--- config.mk ---
export PLATFORM = ihp-sg13g2
export DESIGN_NAME = guess_game_flat
export DESIGN_NICKNAME = d
export VERILOG_FILES = /design/src/rtl/guess_game_if.sv /design/src/rtl/guess_game.sv /design/src/flat_wrapper.sv
export SDC_FILE = /design/constraint.sdc
export NUM_CORES = 1
export LEC_CHECK = 0
export BUFFER_PORTS_ARGS = -buffer_cell sg13g2_buf_2
export CORE_AREA = 20 20 83 86
export DETAILED_ROUTE_END_ITERATION = 6
export DIE_AREA = 0 0 103 106
export PLACE_DENSITY_LB_ADDON = 0.2
export SLEW_MARGIN = 5
export SYNTH_ARGS = -nofsm -noshare
export SYNTH_HDL_FRONTEND = slang
export SYNTH_SLANG_ARGS = --single-unit
--- constraint.sdc ---
create_clock -name clk -period 1 [get_ports clk]
set_clock_uncertainty 0.05 [all_clocks]
set_input_delay 0.25 -clock clk [delete_from_list [all_inputs] [get_ports clk]]
set_output_delay 0.25 -clock clk [all_outputs]
set_load 0.01 [all_outputs]
--- src/rtl/guess_game_if.sv ---
// guess_game_if -- player/RNG/result bundle for the guess_game block.
//   rngPush   : active-low start button (release fixes the secret)
//   rngIn     : current RNG counter value
//   guessPush : active-low guess-submit button
//   guessIn   : player guess value
//   armed, tooHigh, tooLow, match, gameOver, triesLeft : game status
// master drives buttons/values and reads status; slave is the game block.
interface guess_game_if;
    logic       rngPush;
    logic [3:0] rngIn;
    logic       guessPush;
    logic [3:0] guessIn;
    logic       armed;
    logic       tooHigh;
    logic       tooLow;
    logic       match;
    logic       gameOver;
    logic [2:0] triesLeft;

    modport master (
        output rngPush, rngIn, guessPush, guessIn,
        input  armed, tooHigh, tooLow, match, gameOver, triesLeft
    );

    modport slave (
        input  rngPush, rngIn, guessPush, guessIn,
        output armed, tooHigh, tooLow, match, gameOver, triesLeft
    );
endinterface

--- src/rtl/guess_game.sv ---
// guess_game -- number guessing game controller.
// A release of rngPush latches rngIn as the hidden secret and arms a game
// with MAX_TRIES wrong guesses allowed. Each guessPush press compares
// guessIn with the secret and reports tooHigh/tooLow/match; running out of
// tries ends the game with gameOver.
// Ports:
//   clk  : clock, rising edge
//   rst  : asynchronous active-low reset
//   bus  : guess_game_if.slave (buttons, values, status outputs)
module guess_game #(
    parameter int unsigned MAX_TRIES = 5
) (
    input  logic         clk,
    input  logic         rst,
    guess_game_if.slave  bus
);

    typedef enum logic [1:0] {
        IDLE  = 2'd0,
        ARMED = 2'd1,
        WIN   = 2'd2,
        LOSE  = 2'd3
    } state_e;

    localparam logic [2:0] TRIES_INIT = 3'(MAX_TRIES);

    state_e     state_q,     state_d;
    logic [3:0] secret_q,    secret_d;
    logic [2:0] tries_q,     tries_d;
    logic       too_high_q,  too_high_d;
    logic       too_low_q,   too_low_d;
    logic       match_q,     match_d;
    logic       over_q,      over_d;
    // Previous button samples; reset to 1 (released) so a button held
    // across reset does not produce a spurious event.
    logic       rng_prev_q;
    logic       guess_prev_q;

    logic       rng_rel;
    logic       guess_prs;

    assign rng_rel   = ~rng_prev_q & bus.rngPush;
    assign guess_prs = guess_prev_q & ~bus.guessPush;

    always_ff @(posedge clk or negedge rst) begin
        if (!rst) begin
            state_q      <= IDLE;
            secret_q     <= 4'd0;
            tries_q      <= 3'd0;
            too_high_q   <= 1'b0;
            too_low_q    <= 1'b0;
            match_q      <= 1'b0;
            over_q       <= 1'b0;
            rng_prev_q   <= 1'b1;
            guess_prev_q <= 1'b1;
        end else begin
            state_q      <= state_d;
            secret_q     <= secret_d;
            tries_q      <= tries_d;
            too_high_q   <= too_high_d;
            too_low_q    <= too_low_d;
            match_q      <= match_d;
            over_q       <= over_d;
            rng_prev_q   <= bus.rngPush;
            guess_prev_q <= bus.guessPush;
        end
    end

    always_comb begin
        state_d    = state_q;
        secret_d   = secret_q;
        tries_d    = tries_q;
        too_high_d = too_high_q;
        too_low_d  = too_low_q;
        match_d    = match_q;
        over_d     = over_q;

        unique case (state_q)
            ARMED: begin
                // Releases of rngPush are ignored here so the secret stays fixed.
                if (guess_prs) begin
                    too_high_d = bus.guessIn > secret_q;
                    too_low_d  = bus.guessIn < secret_q;
                    match_d    = bus.guessIn == secret_q;
                    if (bus.guessIn == secret_q) begin
                        state_d = WIN;
                    end else begin
                        // Guard keeps the counter from wrapping even if it
                        // were somehow zero while armed.
                        if (tries_q != 3'd0) tries_d = tries_q - 3'd1;
                        if (tries_q <= 3'd1) begin
                            state_d = LOSE;
                            over_d  = 1'b1;
                        end
                    end
                end
            end
            default: begin
                // IDLE, WIN and LOSE all start a fresh game on release;
                // guess presses are ignored.
                if (rng_rel) begin
                    state_d    = ARMED;
                    secret_d   = bus.rngIn;
                    tries_d    = TRIES_INIT;
                    too_high_d = 1'b0;
                    too_low_d  = 1'b0;
                    match_d    = 1'b0;
                    over_d     = 1'b0;
                end
            end
        endcase
    end

    assign bus.armed     = (state_q == ARMED);
    assign bus.tooHigh   = too_high_q;
    assign bus.tooLow    = too_low_q;
    assign bus.match     = match_q;
    assign bus.gameOver  = over_q;
    assign bus.triesLeft = tries_q;

endmodule

--- src/flat_wrapper.sv ---
// flat-port wrapper written by rule: the top's interface ports become plain ports
module guess_game_flat 
#(
    parameter int unsigned MAX_TRIES = 5
)
  (clk, rst, bus_rngPush, bus_rngIn, bus_guessPush, bus_guessIn, bus_armed, bus_tooHigh, bus_tooLow, bus_match, bus_gameOver, bus_triesLeft);
  guess_game_if bus_i ();
  input  logic clk;
  input  logic rst;
  input wire logic [$bits(bus_i.rngPush)-1:0] bus_rngPush;
  input wire logic [$bits(bus_i.rngIn)-1:0] bus_rngIn;
  input wire logic [$bits(bus_i.guessPush)-1:0] bus_guessPush;
  input wire logic [$bits(bus_i.guessIn)-1:0] bus_guessIn;
  output wire logic [$bits(bus_i.armed)-1:0] bus_armed;
  output wire logic [$bits(bus_i.tooHigh)-1:0] bus_tooHigh;
  output wire logic [$bits(bus_i.tooLow)-1:0] bus_tooLow;
  output wire logic [$bits(bus_i.match)-1:0] bus_match;
  output wire logic [$bits(bus_i.gameOver)-1:0] bus_gameOver;
  output wire logic [$bits(bus_i.triesLeft)-1:0] bus_triesLeft;
  assign bus_i.rngPush = bus_rngPush;
  assign bus_i.rngIn = bus_rngIn;
  assign bus_i.guessPush = bus_guessPush;
  assign bus_i.guessIn = bus_guessIn;
  assign bus_armed = bus_i.armed;
  assign bus_tooHigh = bus_i.tooHigh;
  assign bus_tooLow = bus_i.tooLow;
  assign bus_match = bus_i.match;
  assign bus_gameOver = bus_i.gameOver;
  assign bus_triesLeft = bus_i.triesLeft;
  guess_game #(.MAX_TRIES(MAX_TRIES)) u_core (.clk(clk), .rst(rst), .bus(bus_i));
endmodule
--- ihp-sg13g2_excerpts/config.mk ---
# Some lines of ihp-sg13g2/config.mk
# The design's config.mk overrides what is set with ?=.
export DONT_USE_CELLS += \
sg13g2_lgcp_1 \
sg13g2_sighold \
sg13g2_slgcp_1 \
sg13g2_dfrbp_2
export CORE_MARGIN ?= 17.5
export PLACE_DENSITY ?= 0.65
export MIN_ROUTING_LAYER    ?= Metal2
export MAX_ROUTING_LAYER    ?= Metal5
--- ihp-sg13g2_excerpts/tech.lef ---
# Some lines of ihp-sg13g2/lef/sg13g2_tech.lef
LAYER Metal2
  TYPE ROUTING ;
  DIRECTION VERTICAL ;
  PITCH 0.48 ;
  WIDTH 0.20 ;
END Metal2
LAYER Metal3
  TYPE ROUTING ;
  DIRECTION HORIZONTAL ;
  PITCH 0.42 ;
  WIDTH 0.20 ;
END Metal3
LAYER Metal4
  TYPE ROUTING ;
  DIRECTION VERTICAL ;
  PITCH 0.48 ;
  WIDTH 0.20 ;
END Metal4
LAYER Metal5
  TYPE ROUTING ;
  DIRECTION HORIZONTAL ;
  PITCH 0.42 ;
  WIDTH 0.20 ;
END Metal5
# Some lines of ihp-sg13g2/lef/sg13g2_stdcell.lef
SITE CoreSite
  CLASS CORE ;
  SIZE 0.48 BY 3.78 ;
END CoreSite
--- ihp-sg13g2_excerpts/setRC.tcl ---
# Some lines of ihp-sg13g2/setRC.tcl
# Resistance in kohm and capacitance in pF, per um of wire. Final timing uses extracted values instead.
set_layer_rc -layer Metal2 -resistance 2.53519E-03 -capacitance 1.69121E-04
set_layer_rc -layer Metal3 -resistance 1.54329E-03 -capacitance 1.82832E-04
set_layer_rc -layer Metal4 -resistance 6.31424E-04 -capacitance 1.66454E-04
set_layer_rc -layer Metal5 -resistance 6.84051E-04 -capacitance 8.57431E-05
set_wire_rc -signal -resistance 2.07259E-03 -capacitance 1.73072E-04
set_wire_rc -clock -resistance 2.48603E-03 -capacitance 1.44812E-04
--- ihp-sg13g2_excerpts/cells.lib ---
/* Excerpt of the cell library that the flow read, with its values unchanged. Cells: for some kinds
   of gate, the type with the most total area after synthesis (run 1). Some cells of the worst setup
   path after layout (run 1) are included. Delay tables are given for some arcs of that path, cut to
   the rows and columns near its slews and loads. The other tables are samples, cut to their first
   index points. Everything else is left out. */
/* ihp-sg13g2/lib/sg13g2_stdcell_typ_1p20V_25C.lib */
library (sg13g2_stdcell_typ_1p20V_25C) {
  delay_model : table_lookup;
  capacitive_load_unit (1,pf);
  leakage_power_unit : "1pW";
  time_unit : "1ns";
  voltage_unit : "1V";
  nom_temperature : 25;
  nom_voltage : 1.2;
  operating_conditions (sg13g2_stdcell_typ_1p20V_25C) {
    process : 1;
    temperature : 25;
    voltage : 1.2;
  }
  lu_table_template (TIMING_DELAY_7x7ds1) {
    variable_1 : input_net_transition;
    variable_2 : total_output_net_capacitance;
  }
  power_lut_template (passive_POWER_7x1ds1) {
    variable_1 : input_transition_time;
  }
  cell (sg13g2_buf_8) {
    area : 23.5872;
    pin (X) {
      direction : "output";
      function : "A";
      max_capacitance : 2.4;
      timing () {
        related_pin : "A";
        timing_sense : positive_unate;
        timing_type : combinational;
        cell_rise (TIMING_DELAY_7x7ds1) {
          index_1 ("0.0186, 0.0966, 0.174");
          index_2 ("0.001, 0.1872");
          values ( \
            "0.0558704, 0.128711", \
            "0.0936785, 0.167695", \
            "0.118276, 0.194256" \
          );
        }
      }
    }
    pin (A) {
      direction : "input";
      capacitance : 0.00856578;
    }
  }
  cell (sg13g2_dfrbpq_1) {
    area : 48.9888;
    cell_leakage_power : 510.516;
    pin (Q) {
      direction : "output";
      function : "IQ";
      max_capacitance : 0.3;
      timing () {
        related_pin : "CLK";
        timing_sense : non_unate;
        timing_type : rising_edge;
        cell_fall (TIMING_DELAY_7x7ds1) {
          index_1 ("0.0186, 0.0966");
          index_2 ("0.001, 0.0234");
          values ( \
            "0.154285, 0.209118", \
            "0.191894, 0.246853" \
          );
        }
      }
    }
    pin (CLK) {
      direction : "input";
      capacitance : 0.00276968;
      internal_power () {
        rise_power (passive_POWER_7x1ds1) {
          index_1 ("0.0186, 0.0966");
          values ( \
            "0.0110468, 0.0106605" \
          );
        }
      }
    }
    pin (D) {
      direction : "input";
      capacitance : 0.00141962;
    }
    pin (RESET_B) {
      direction : "input";
      capacitance : 0.00508666;
    }
    ff (IQ,IQN) {
      clear : "RESET_B'";
      clocked_on : "CLK";
      next_state : "D";
    }
  }
  cell (sg13g2_inv_2) {
    area : 7.2576;
    pin (Y) {
      direction : "output";
      function : "!(A)";
      max_capacitance : 0.6;
      timing () {
        related_pin : "A";
        timing_sense : negative_unate;
        timing_type : combinational;
        cell_rise (TIMING_DELAY_7x7ds1) {
          index_1 ("0.0186, 0.0966");
          index_2 ("0.001, 0.0468");
          values ( \
            "0.0178818, 0.0843021", \
            "0.0336635, 0.126716" \
          );
        }
      }
    }
    pin (A) {
      direction : "input";
      capacitance : 0.00567488;
    }
  }
  cell (sg13g2_mux2_1) {
    area : 18.144;
    cell_leakage_power : 246.339;
    pin (X) {
      direction : "output";
      function : "(!S*A0)+(S*A1)";
      max_capacitance : 0.3;
    }
    pin (A0) {
      direction : "input";
      capacitance : 0.00278055;
    }
    pin (A1) {
      direction : "input";
      capacitance : 0.00288461;
    }
    pin (S) {
      direction : "input";
      capacitance : 0.00505031;
    }
  }
  cell (sg13g2_nand2b_2) {
    area : 14.5152;
    pin (Y) {
      direction : "output";
      function : "!(!A_N*B)";
      max_capacitance : 0.6;
      timing () {
        related_pin : "A_N";
        timing_sense : positive_unate;
        timing_type : combinational;
        cell_fall (TIMING_DELAY_7x7ds1) {
          index_1 ("0.0186, 0.0966, 0.174");
          index_2 ("0.001, 0.0468");
          values ( \
            "0.0842136, 0.188233", \
            "0.122387, 0.226631", \
            "0.148539, 0.254066" \
          );
        }
      }
    }
    pin (A_N) {
      direction : "input";
      capacitance : 0.00219968;
    }
    pin (B) {
      direction : "input";
      capacitance : 0.00561566;
    }
  }
  cell (sg13g2_xor2_1) {
    area : 14.5152;
    cell_leakage_power : 184.817;
    pin (X) {
      direction : "output";
      function : "(A^B)";
      max_capacitance : 0.3;
    }
    pin (A) {
      direction : "input";
      capacitance : 0.00574527;
    }
    pin (B) {
      direction : "input";
      capacitance : 0.00513561;
    }
  }
}
# == Cells and area after synthesis (run 1), for the excerpt's cell types ==
# synth_cells_by_type
lib_cell,count,area_um2
dfrbpq_1,15,734.8
mux2_1,5,90.7
xor2_1,4,58.1
nand2b_2,1,14.5
types not in the excerpt (18),47,446.3
total,72,1344.5

# == Cell delays on the worst setup path of the routed design (run 1) ==
# Extracted parasitics: loads include the wires, and delays are computed at the effective capacitance, not at the whole load.
# layout_launch
path_kind,register to output
launch_clock_arrival_ns,0.1790
# layout_arcs
lib_cell,pins,edge_in_out,wire_delay_in_ns,input_transition_ns,load_pF,cell_delay_ns,out_arrival_ns
dfrbpq_1,CLK->Q,rise->fall,0.0000,0.0420,0.0060,0.1777,0.3566
nand2b_2,A_N->Y,fall->fall,0.0001,0.0277,0.0157,0.1219,0.4786
inv_2,A->Y,fall->rise,0.0003,0.0624,0.0160,0.0534,0.5322
buf_8,A->X,rise->rise,0.0001,0.0458,0.0148,0.0744,0.6068
buf_8,A->X,rise->rise,0.0002,0.0220,0.0143,0.0627,0.6696
# layout_path_end
arrival_ns,0.6699
required_time_ns,0.7000
path_slack_ns,0.0301

==> metrics, run 1 <==
Well Taps 0; Placed Area roughly 1700 um2; Synth cell types 22; CP arrival about 0.67 ns; dpl ws -0.114 ns; max-fanout violation count 0; Die Footprint about 11000 um2; Mean Syn Cell Area 18.7 um2; CP Cell Sequence nand2b_2 > inv_2 > buf_8 > buf_8; WL per Instance 21.5 um; Final Slew Violations 0; vias in the first global route between 600 and 700; fin util a little under half; area delta synth->final 32.4%; Top cell by count, worst path buf_8; htree depth 2; unrepaired setup endpoints after global routing yes; status completed; Relative slew margins a little over nine tenths; Initial Util between 30 and 40%; Clk Latency, worst-skew pair 0.19 ns; DRT Wirelength between 2000 and 3000 um; CP delay by family, top flip-flops; Post-Syn Area between 1000 and 1500 um2; # hold bufs at CTS 0; Via Count 621; syn nets 84; root buf cell buf_2; DRT Pass-1 Iters 4; clk slew on worst S/H paths around 0.050 ns; Peak VDD IR 6.12 mV; post-placement cell count 108; input/output buffers 19; Data required, critical path approximately 0.70 ns; Final nets about 130; Startpoint Class flip-flop; Total GRT Usage ~3.6%; Final Setup Violations 0; crit path time final between 0.9 and 1 ns; post-route insts no fill 118; diode count 0; initial drt markers 23; YS warnings 1; Crit Path Category reg -> out; CTS tree done; io pins 20; die span in y between 100 and 150 um; first-pass GRT wire length 4020 um; Row Count 16; grt ovf 0; gpl congestion between 0.4 and 0.5; Max-Cap Viols 0; Fmax achieved roughly 1000 MHz; fin area 1780 um2; chip width 103 um; CTS Sinks 15; final hold viol count 0; Mapped Cells 72; area of the core approximately 3800 um2; period utilisation layout 97.0%; Setup TNS 0 ns; clock tree buffer depth 2; P_leak approximately 130 nW; PD cells between 1000 and 1500 nW/um2; TritonCTS buffer count 5; flops & latches, synth 15; Via density ~5.3; Worst Tran Pin Value 0.140 ns; layout cell share with drive strength beyond 1 32.2%; Buf/Inv on CP 3; drc violations 0; HP Class in -> reg; Filler cells 243; Crit-path slowest cell dfrbpq_1; FF+latch area between 700 and 800 um2; post-route ant nets 0; area occupied by multi-input gates ~570 um2; Final WS setup 0.0301 ns; critical path capture point type primary output; R2R setup slack 0.03 ns; sequential-to-total area share from yosys stat around 55%; dpl hpwl between 1500 and 2000 um; delay of the slowest critical-path stage approximately 0.18 ns; initial antenna violation count 0; Worst Path Max Fanout 3; largest net degree at the start of global routing 9
final timing paths:
check | start | cells past startpoint | endpoint
max in group asynchronous | rst | 2 | u_core.bus.tooHigh
min | bus_rngPush | 2 | u_core.rng_prev_q
min in group asynchronous | rst | 1 | u_core.secret_q[1]
min reg2reg | u_core.state_q[0] | 2 | u_core.state_q[0]
max | u_core.state_q[1] | 4 | bus_armed
max reg2reg | u_core.secret_q[1] | 5 | u_core.bus.triesLeft[0]
layer usage:
| metal | wire length [um] | share of wire [%] | track usage (%) | vias up |
|---|---|---|---|---|
| Metal1 | - | - | - | 350 |
| Metal2 | 1390 | 55 | 9.33 | 263 |
| Metal3 | 1100 | 43 | 5.73 | 8 |
| Metal4 | 46 | 1.8 | 0 | 0 |
| Metal5 | 0 | 0 | 0 | - |
repair_timing:
item,4_1_cts,5_1_grt
pin swaps,0,2
resized for setup,1,8
setup buffers,1,3
setup endpoints to repair,1,12
layout make-up:
class / instances / share of cell area, %
clock buffer: 5 / 2.55
multi-input combinational: 50 / 31.9
sequential: 15 / 41.6
clock inverter: 1 / 0.306
inverter: 6 / 1.94
timing repair buffer: 41 / 21.7
state kept, by name (all words and copies together) (netlist names):
register	cells
u_core.secret_q	4
u_core.state_q	2
u_core.guess_prev_q	1
u_core.bus.triesLeft	3
u_core.bus.match	1
u_core.bus.tooHigh	1
u_core.bus.gameOver	1
u_core.bus.tooLow	1
u_core.rng_prev_q	1
power by group:
group | internal, mW | switching, mW | total, mW
Sequential | 1.15 | 0.114 | 1.26
Clock | 0.102 | 0.132 | 0.233
Combinational | 0.507 | 0.352 | 0.858
cell usage after synthesis (all sizes together):
master | n | area share, %
a21o | 3 | 2.8
a21oi | 2 | 1.3
a221oi | 1 | 1.1
and2 | 2 | 1.3
buf | 1 | 1.1
dfrbpq | 15 | 55
inv | 6 | 2.4
mux2 | 5 | 6.7
nand2 | 5 | 2.7
nand2b | 5 | 3.8
nand4 | 1 | 0.81
nor2 | 3 | 1.6
nor2b | 3 | 2.0
nor3 | 3 | 2.0
nor4 | 2 | 2.4
o21ai | 6 | 4.0
or2 | 2 | 1.3
or4 | 3 | 3.4
xor2 | 4 | 4.3
stage by stage:
step,hold WS (ns),power (mW)
after floorplan,0.225,1.69
after global placement,0.230,1.99
after detailed placement,0.244,2.00
after CTS,0.124,2.25
after global routing,0.111,2.51
final,0.130,2.35
cells by family after synthesis:
| group | count (synthesis) | synth area share [%] |
|---|---|---|
| flip-flops | 15 | 54.7 |
| XOR/XNOR | 4 | 4.32 |
| AND/OR/NAND/NOR | 29 | 21.5 |
| AO/OA/AOI/OAI | 12 | 9.31 |
| buffers and inverters | 7 | 3.51 |
| multiplexers | 5 | 6.75 |
placed cells by master, fill, tap and decap left out, drive strengths merged, types with 3 or more instances in the layout:
cell type / instances
nor2b: 3
or4: 3
a21o: 3
buf: 46
dfrbpq: 15
mux2: 5
nor2: 3
inv: 7
nand2b: 5
o21ai: 6
nand2: 5
xor2: 4
nor3: 3
Power figures use the tool's default switching activity.
==> run 2, diff against run 1 <==
--- a/config.mk
+++ b/config.mk
@@ -6,4 +6,5 @@
 export NUM_CORES = 1
 export LEC_CHECK = 0
+export ABC_AREA = 1
 export BUFFER_PORTS_ARGS = -buffer_cell sg13g2_buf_2
 export CORE_AREA = 20 20 83 86
==> constraint.sdc (replaced) <==
create_clock -name clk -period 1 [get_ports clk]
set_clock_uncertainty 0.05 [all_clocks]
set_input_delay 0.25 -clock clk [delete_from_list [all_inputs] [get_ports clk]]
set_output_delay 0.25 -clock clk [all_outputs]
set_load 0.02 [all_outputs]
==> run 2 against run 1 <==
Against the previous run: sequential power hardly changed; largest cell class unchanged; synthesized area grew 1.5%; fmax decreased by 1.3%; non-clock buffer count is 1 lower; largest power group unchanged; cell area increased by 0.71%; setup slack worse by 0.012 ns; first-iteration DRC count is 100% higher.
==> metrics, run 2 <==
Filler cells 247 (+1.6%); most frequent cells in the layout 29 x nand2_1, 26 x buf_2, 15 x inv_1, 15 x buf_1, 14 x dfrbpq_1; R2R setup slack 0.05 ns (+0.02 ns); clock tree buffer depth 2 (unchanged); Final Slew Violations 0 (unchanged); Initial Util 36.2% (+0.53 points); P_leak 129 nW (-2.2%); Hold Startpoint bus_rngPush; Yosys top cell area share 53.9% (-0.80 points); root buf cell buf_2; synth top area cells dfrbpq_1 54%, nand2_1 16%, a21oi_1 6.0%; dpl hpwl 1950 um (-1.2%); Relative slew margins 95.2% (+0.85 points); gpl congestion 0.494 (-1.2%); WL per Instance 18.4 um (-14%); CP delay by family, top buffers and inverters; CP arrival 0.68 ns (about the same); Largest Register u_core.secret_q; status completed; drc violations 0 (unchanged); CTS tree done; Synth Flop Type dfrbpq_1; post-route ant nets 0 (unchanged); area delta synth->final 31.4%; top-count cell post-synth nand2_1; Mean Syn Cell Area 14.2 um2 (-24%); TritonCTS buffer count 5 (unchanged); PD cells 1280 nW/um2 (-3.6%); clk slew on worst S/H paths 0.05 ns (about the same); sequential-to-total area share from yosys stat 53.9% (-0.80 points); crit path time final 0.982 ns (+0.0125 ns); Fmax achieved 1020 MHz (-1.3%); DRT Pass-1 Iters 4 (unchanged); chip width 103 um (unchanged); Crit-path slowest cell dfrbpq_2; commonest non-fill, non-tap cell in the layout nand2_1; Via density 4.84 (-8.0%); Worst Path Max Fanout 3 (unchanged); hold path depth 2 (unchanged); worst reg2reg path depth 8 (+3); initial antenna violation count 0 (unchanged); vias in the first global route 697 (+0.87%); worst hold endpoint u_core.rng_prev_q; Setup TNS 0 ns (unchanged); diode count 0 (unchanged); Crit Path Category reg -> out; # hold bufs at CTS 0 (unchanged); Peak VDD IR 13.5 mV (+120%); layout cell share with drive strength beyond 1 28.4% (-3.8 points); io pins 20 (unchanged); leading area contributor after synthesis dfrbpq_1; first-pass GRT wire length 4130 um (+2.7%); Total GRT Usage 3.68% (+0.048 points); max reg flops 4 (unchanged); max-fanout violation count 0 (unchanged); Startpoint Class flip-flop; area of the core 3770 um2 (unchanged); Clk Latency, worst-skew pair 0.18 ns (about the same); DRT Wirelength 2590 um (+2.2%); final hold slack 0.129 ns (-0.000970 ns); Worst Tran Pin Value 0.119 ns (-0.0213 ns); Row Count 16 (unchanged); HP Class in -> reg; r2r endpoint u_core.bus.gameOver; syn nets 108 (+29%); Max-Cap Viols 0 (unchanged); flops & latches, synth 15 (unchanged); Final Setup Violations 0 (unchanged); input/output buffers 19 (unchanged); YS warnings 1 (unchanged); critical path capture point type primary output; Data required, critical path 0.70 ns (about the same); Top cell by count, worst path inv_4; die span in y 106 um (unchanged); Final nets 154 (+18%); period utilisation layout 98.2% (+1.2 points); htree depth 2 (unchanged); Via Count 683 (+10%); Well Taps 0 (unchanged); CP Cell Sequence inv_4 > nand2_2 > inv_4 > buf_2 > buf_8; Die Footprint 10900 um2 (unchanged); r2r startpoint u_core.state_q[1]; final hold viol count 0 (unchanged); Synth cell types 14 (-36%); synth cell count leaders 31 x nand2_1, 15 x dfrbpq_1, 14 x inv_1; unrepaired setup endpoints after global routing yes; initial drt markers 47 (+100%); grt ovf 0 (unchanged); CTS Sinks 15 (unchanged); Post-Syn Area 1360 um2 (+1.5%); Buf/Inv on CP 4 (+1); delay of the slowest critical-path stage 0.19 ns (about the same); Mapped Cells 96 (+33%); largest net degree at the start of global routing 9 (unchanged)
[run 2: layer usage]
layer / wire (um) / GRT usage [%]
Metal4: 21 / 0
Metal2: 1490 / 9.84
Metal3: 1080 / 5.53
Metal5: 0 / 0
[run 2: timing repair]
item                                    in CTS  in global routing
resized for setup                            2                  8
pin swaps                                    1                  3
endpoints found under the setup margin       1                 12
setup buffers                                1                  5
[run 2: final cells by class]
class | instances | area (um2) | share of cell area, %
clock buffer | 5 | 45.4 | 2.53
clock inverter | 1 | 5.44 | 0.304
inverter | 16 | 98.0 | 5.47
multi-input combinational | 64 | 541 | 30.2
sequential | 15 | 737 | 41.1
timing repair buffer | 40 | 367 | 20.4
[run 2: where the power goes]
group / total, mW / internal (mW) / switching [mW]
Sequential: 1.23 / 1.14 / 0.0928
Clock: 0.233 / 0.102 / 0.131
Combinational: 0.825 / 0.364 / 0.461
Total: 2.29 / 1.60 / 0.685
[run 2: per-stage QoR]
step	power [mW]	cells	util, %	instance area (um2)	worst slack [ns]
5_1_grt	2.45	141	47.5	1790	-0.0334
3_5_place_dp	1.96	129	43.8	1650	-0.0175
3_3_place_gp	1.95	129	43.8	1650	-0.0153
6_report	2.29	141	47.5	1790	0.0177
2_1_floorplan	1.67	96	-	1360	0.0269
4_1_cts	2.24	136	45.8	1730	0.00248
[run 2: logic make-up (layout without fill, tap and decap cells)]
family                 count (synthesis)  after routing  synth area share [%]
DFF                                   15             15                  53.9
AOI/OAI and AO/OA                     11             11                  7.31
and+or+nand+nor                       53             53                  31.1
buffers and inverters                 17             62                  7.71
[run 2: how the worst max path moves through the flow]
stage                               to         startpoint  slack (ns)  cells past startpoint
6_report                     bus_armed  u_core.state_q[1]        0.02                      5
5_1_grt                      bus_armed  u_core.state_q[1]       -0.03                      5
4_1_cts                      bus_armed  u_core.state_q[1]       0.002                      5
3_5_place_dp         u_core.state_q[0]     bus_guessIn[0]       -0.02                     11
3_3_place_gp       u_core.bus.gameOver      bus_guessPush       -0.02                      7
2_1_floorplan  u_core.bus.triesLeft[0]     bus_guessIn[1]        0.03                      8
==> run 3, diff against run 2 <==
- clock period: 1 -> 0.86 ns (I/O delays scaled with it)
==> run 3 against run 2 <==
Against the previous run: the run now ends with negative setup slack unresolved; worst hold slack got worse by 0.027 ns; sequential share of layout area fell by 3.5 points; cell area rose by 9.2%; combinational power rose by 36%; clock power rose by 36%; total power rose by 25%; non-clock buffer count rose by 9; sequential cell count did not move; register-to-register slack got worse by 0.15 ns; setup slack got worse by 0.12 ns; critical path depth rose by 3; core utilization rose by 4.4 points; critical path type is now reg -> reg; critical endpoint is now u_core.bus.tooHigh; highest routed layer unchanged.
==> metrics, run 3 (same netlist as run 2, synthesis figures left out) <==
input/output buffers 19 (unchanged); status finished, violations left; WL per Instance 17.4 um (-5.1%); CTS Sinks 15 (unchanged); max reg flops 4 (unchanged); hold path depth 2 (unchanged); commonest non-fill, non-tap cell in the layout buf_2; Clk Latency, worst-skew pair 0.19 ns (about the same); io pins 20 (unchanged); Final Slew Violations 0 (unchanged); layout cell share with drive strength beyond 1 36.2% (+7.8 points); Startpoint Class flip-flop; gpl congestion 0.494 (about the same); Peak VDD IR 15.3 mV (+13%); Total GRT Usage 3.79% (+0.11 points); Filler cells 237 (-4.0%); diode count 0 (unchanged); clock group share of total power 11.1% (+0.9 points); Fmax achieved 1040 MHz; Initial Util 36.2% (unchanged); HP Class in -> reg; clk slew on worst S/H paths 0.05 ns (about the same); CP arrival 0.97 ns (+0.29 ns); # hold bufs at CTS 0 (unchanged); vias in the first global route 739 (+6.0%); most frequent cells in the layout 29 x buf_2, 25 x nand2_1, 22 x buf_1, 15 x inv_1, 14 x dfrbpq_1; Max-Cap Viols 0 (unchanged); CTS tree done; worst reg2reg path depth 8 (unchanged); Final Setup Violations 14 (+14); clock tree buffer depth 2 (unchanged); initial antenna violation count 0 (unchanged); Metal4 Usage GRT 0% (unchanged); critical path capture point type flip-flop; Overall Power 2.86 mW (+25%); Gate power share 39.1% (+3.0 points); Crit Path Category reg -> reg; Relative slew margins 95.0% (-0.23 points); final hold viol count 0 (unchanged); initial drt markers 42 (-11%); unrepaired setup endpoints after global routing yes; largest net degree at the start of global routing 9 (unchanged); Metal3 usage 5.92% (+0.39 points); DRT Pass-1 Iters 3 (-1); Worst Tran Pin Value 0.125 ns (+0.00582 ns); Final nets 163 (+5.8%); cell internal pwr 2.00 mW (+25%); grt peak-use layer Metal2; crit path time final about 0.96 ns; TritonCTS buffer count 5 (unchanged); Via Count 720 (+5.4%); htree depth 2 (unchanged); period utilisation layout 112%; DRT Wirelength 2650 um (+2.3%); die span in y 106 um (unchanged); post-route insts no fill 152 (+7.8%); Well Taps 0 (unchanged); dpl hpwl 2030 um (+4.0%); post-placement cell count 139 (+7.8%); Data required, critical path 0.87 ns (+0.17 ns); Row Count 16 (unchanged); Worst Path Max Fanout 8 (+5); root buf cell buf_2; FF+latch area 737 um2 (unchanged); Final WS setup -0.0996 ns (-0.117 ns); P_leak 123 nW (-4.4%); post-route ant nets 0 (unchanged); area of the core 3770 um2 (unchanged); sw frac 30.1% (+0.13 points); max-fanout violation count 0 (unchanged); Net Switching 0.861 mW (+26%); grt ovf 0 (unchanged); sequential power share 49.8% (-3.9 points); Largest Register u_core.secret_q; PD cells 1460 nW/um2 (+14%); Via density 4.74 (-2.2%); area occupied by multi-input gates 586 um2 (+8.4%); failing checks negative setup slack; first-pass GRT wire length 4340 um (+5.1%); chip width 103 um (unchanged); drc violations 0 (unchanged); area delta synth->final 43.5%; Die Footprint 10900 um2 (unchanged); Metal2 Use GR 9.79% (-0.046 points)
-- run 3: cell types whose count changed in the layout (fill, tap and decap cells not counted), sizes merged --
cell / previous run / this run
buf: 45 / 56
-- run 3: path summary, 6_finish.rpt --
kind | from | to | slack [ns]
max in group asynchronous | rst | u_core.bus.triesLeft[1] | 0.39
worst min-delay path | bus_guessPush | u_core.guess_prev_q | 0.10
worst min register to register | u_core.bus.tooHigh | u_core.bus.tooHigh | 0.25
worst max-delay path | u_core.state_q[1] | u_core.bus.tooHigh | -0.1
worst max register to register | u_core.state_q[1] | u_core.bus.tooHigh | -0.1
min in group asynchronous | rst | u_core.bus.tooLow | 0.24
-- run 3: what timing repair did --
item                                   in CTS  in global routing
setup buffers                               1                  5
gates resized for setup                    12                 12
pin swaps                                   6                  5
setup endpoints to repair                  14                 14
endpoints found under the hold margin       0                  0
-- run 3: stage by stage --
step / TNS [ns] / worst slack (ns) / hold slack (ns) / utilization [%] / cell area [um2]
2_1_floorplan: -0.361 / -0.0788 / 0.216 / - / 1370
5_1_grt: -2.00 / -0.189 / 0.0823 / 51.9 / 1960
3_5_place_dp: -1.10 / -0.124 / 0.238 / 46.2 / 1740
3_3_place_gp: -0.883 / -0.101 / 0.226 / 46.2 / 1740
6_report: -0.901 / -0.0996 / 0.103 / 51.9 / 1960
4_1_cts: -0.646 / -0.0896 / 0.0954 / 49.9 / 1880
-- run 3: power by group through the flow --
stage | combinational (mW) | sequential (mW) | clock [mW]
6_report | 1.12 | 1.42 | 0.317
5_1_grt | 1.24 | 1.45 | 0.362
4_1_cts | 1.05 | 1.43 | 0.328
3_5_place_dp | 0.919 | 1.44 | 0
3_3_place_gp | 0.908 | 1.44 | 0
2_1_floorplan | 0.445 | 1.50 | 0
-- run 3: per-layer routing --
metal | vias to the layer above | share of wire [%] | wire (um)
Metal1 | 418 | - | -
Metal2 | 296 | 55 | 1460
Metal3 | 6 | 43 | 1150
Metal4 | 0 | 1.3 | 35
Metal5 | - | 0 | 0
-- run 3: final cells by class --
class | instances | share of cell area, %
clock inverters | 1 | 0.278
flip-flops and latches | 15 | 37.6
inverters | 16 | 5.00
multi-input cells | 64 | 29.9
repair buffers | 49 | 24.1
clock buffers | 7 | 3.06
-- run 3: worst max-delay path: stages, from the launching register on --
cell and delay [ns]:
dfrbpq_2 0.20, inv_4 0.03, nand2_2 0.07, buf_1 0.08, nand3_1 0.05, nand2_2 0.11
buf_1 0.09, buf_2 0.07, o21ai_1 0.08
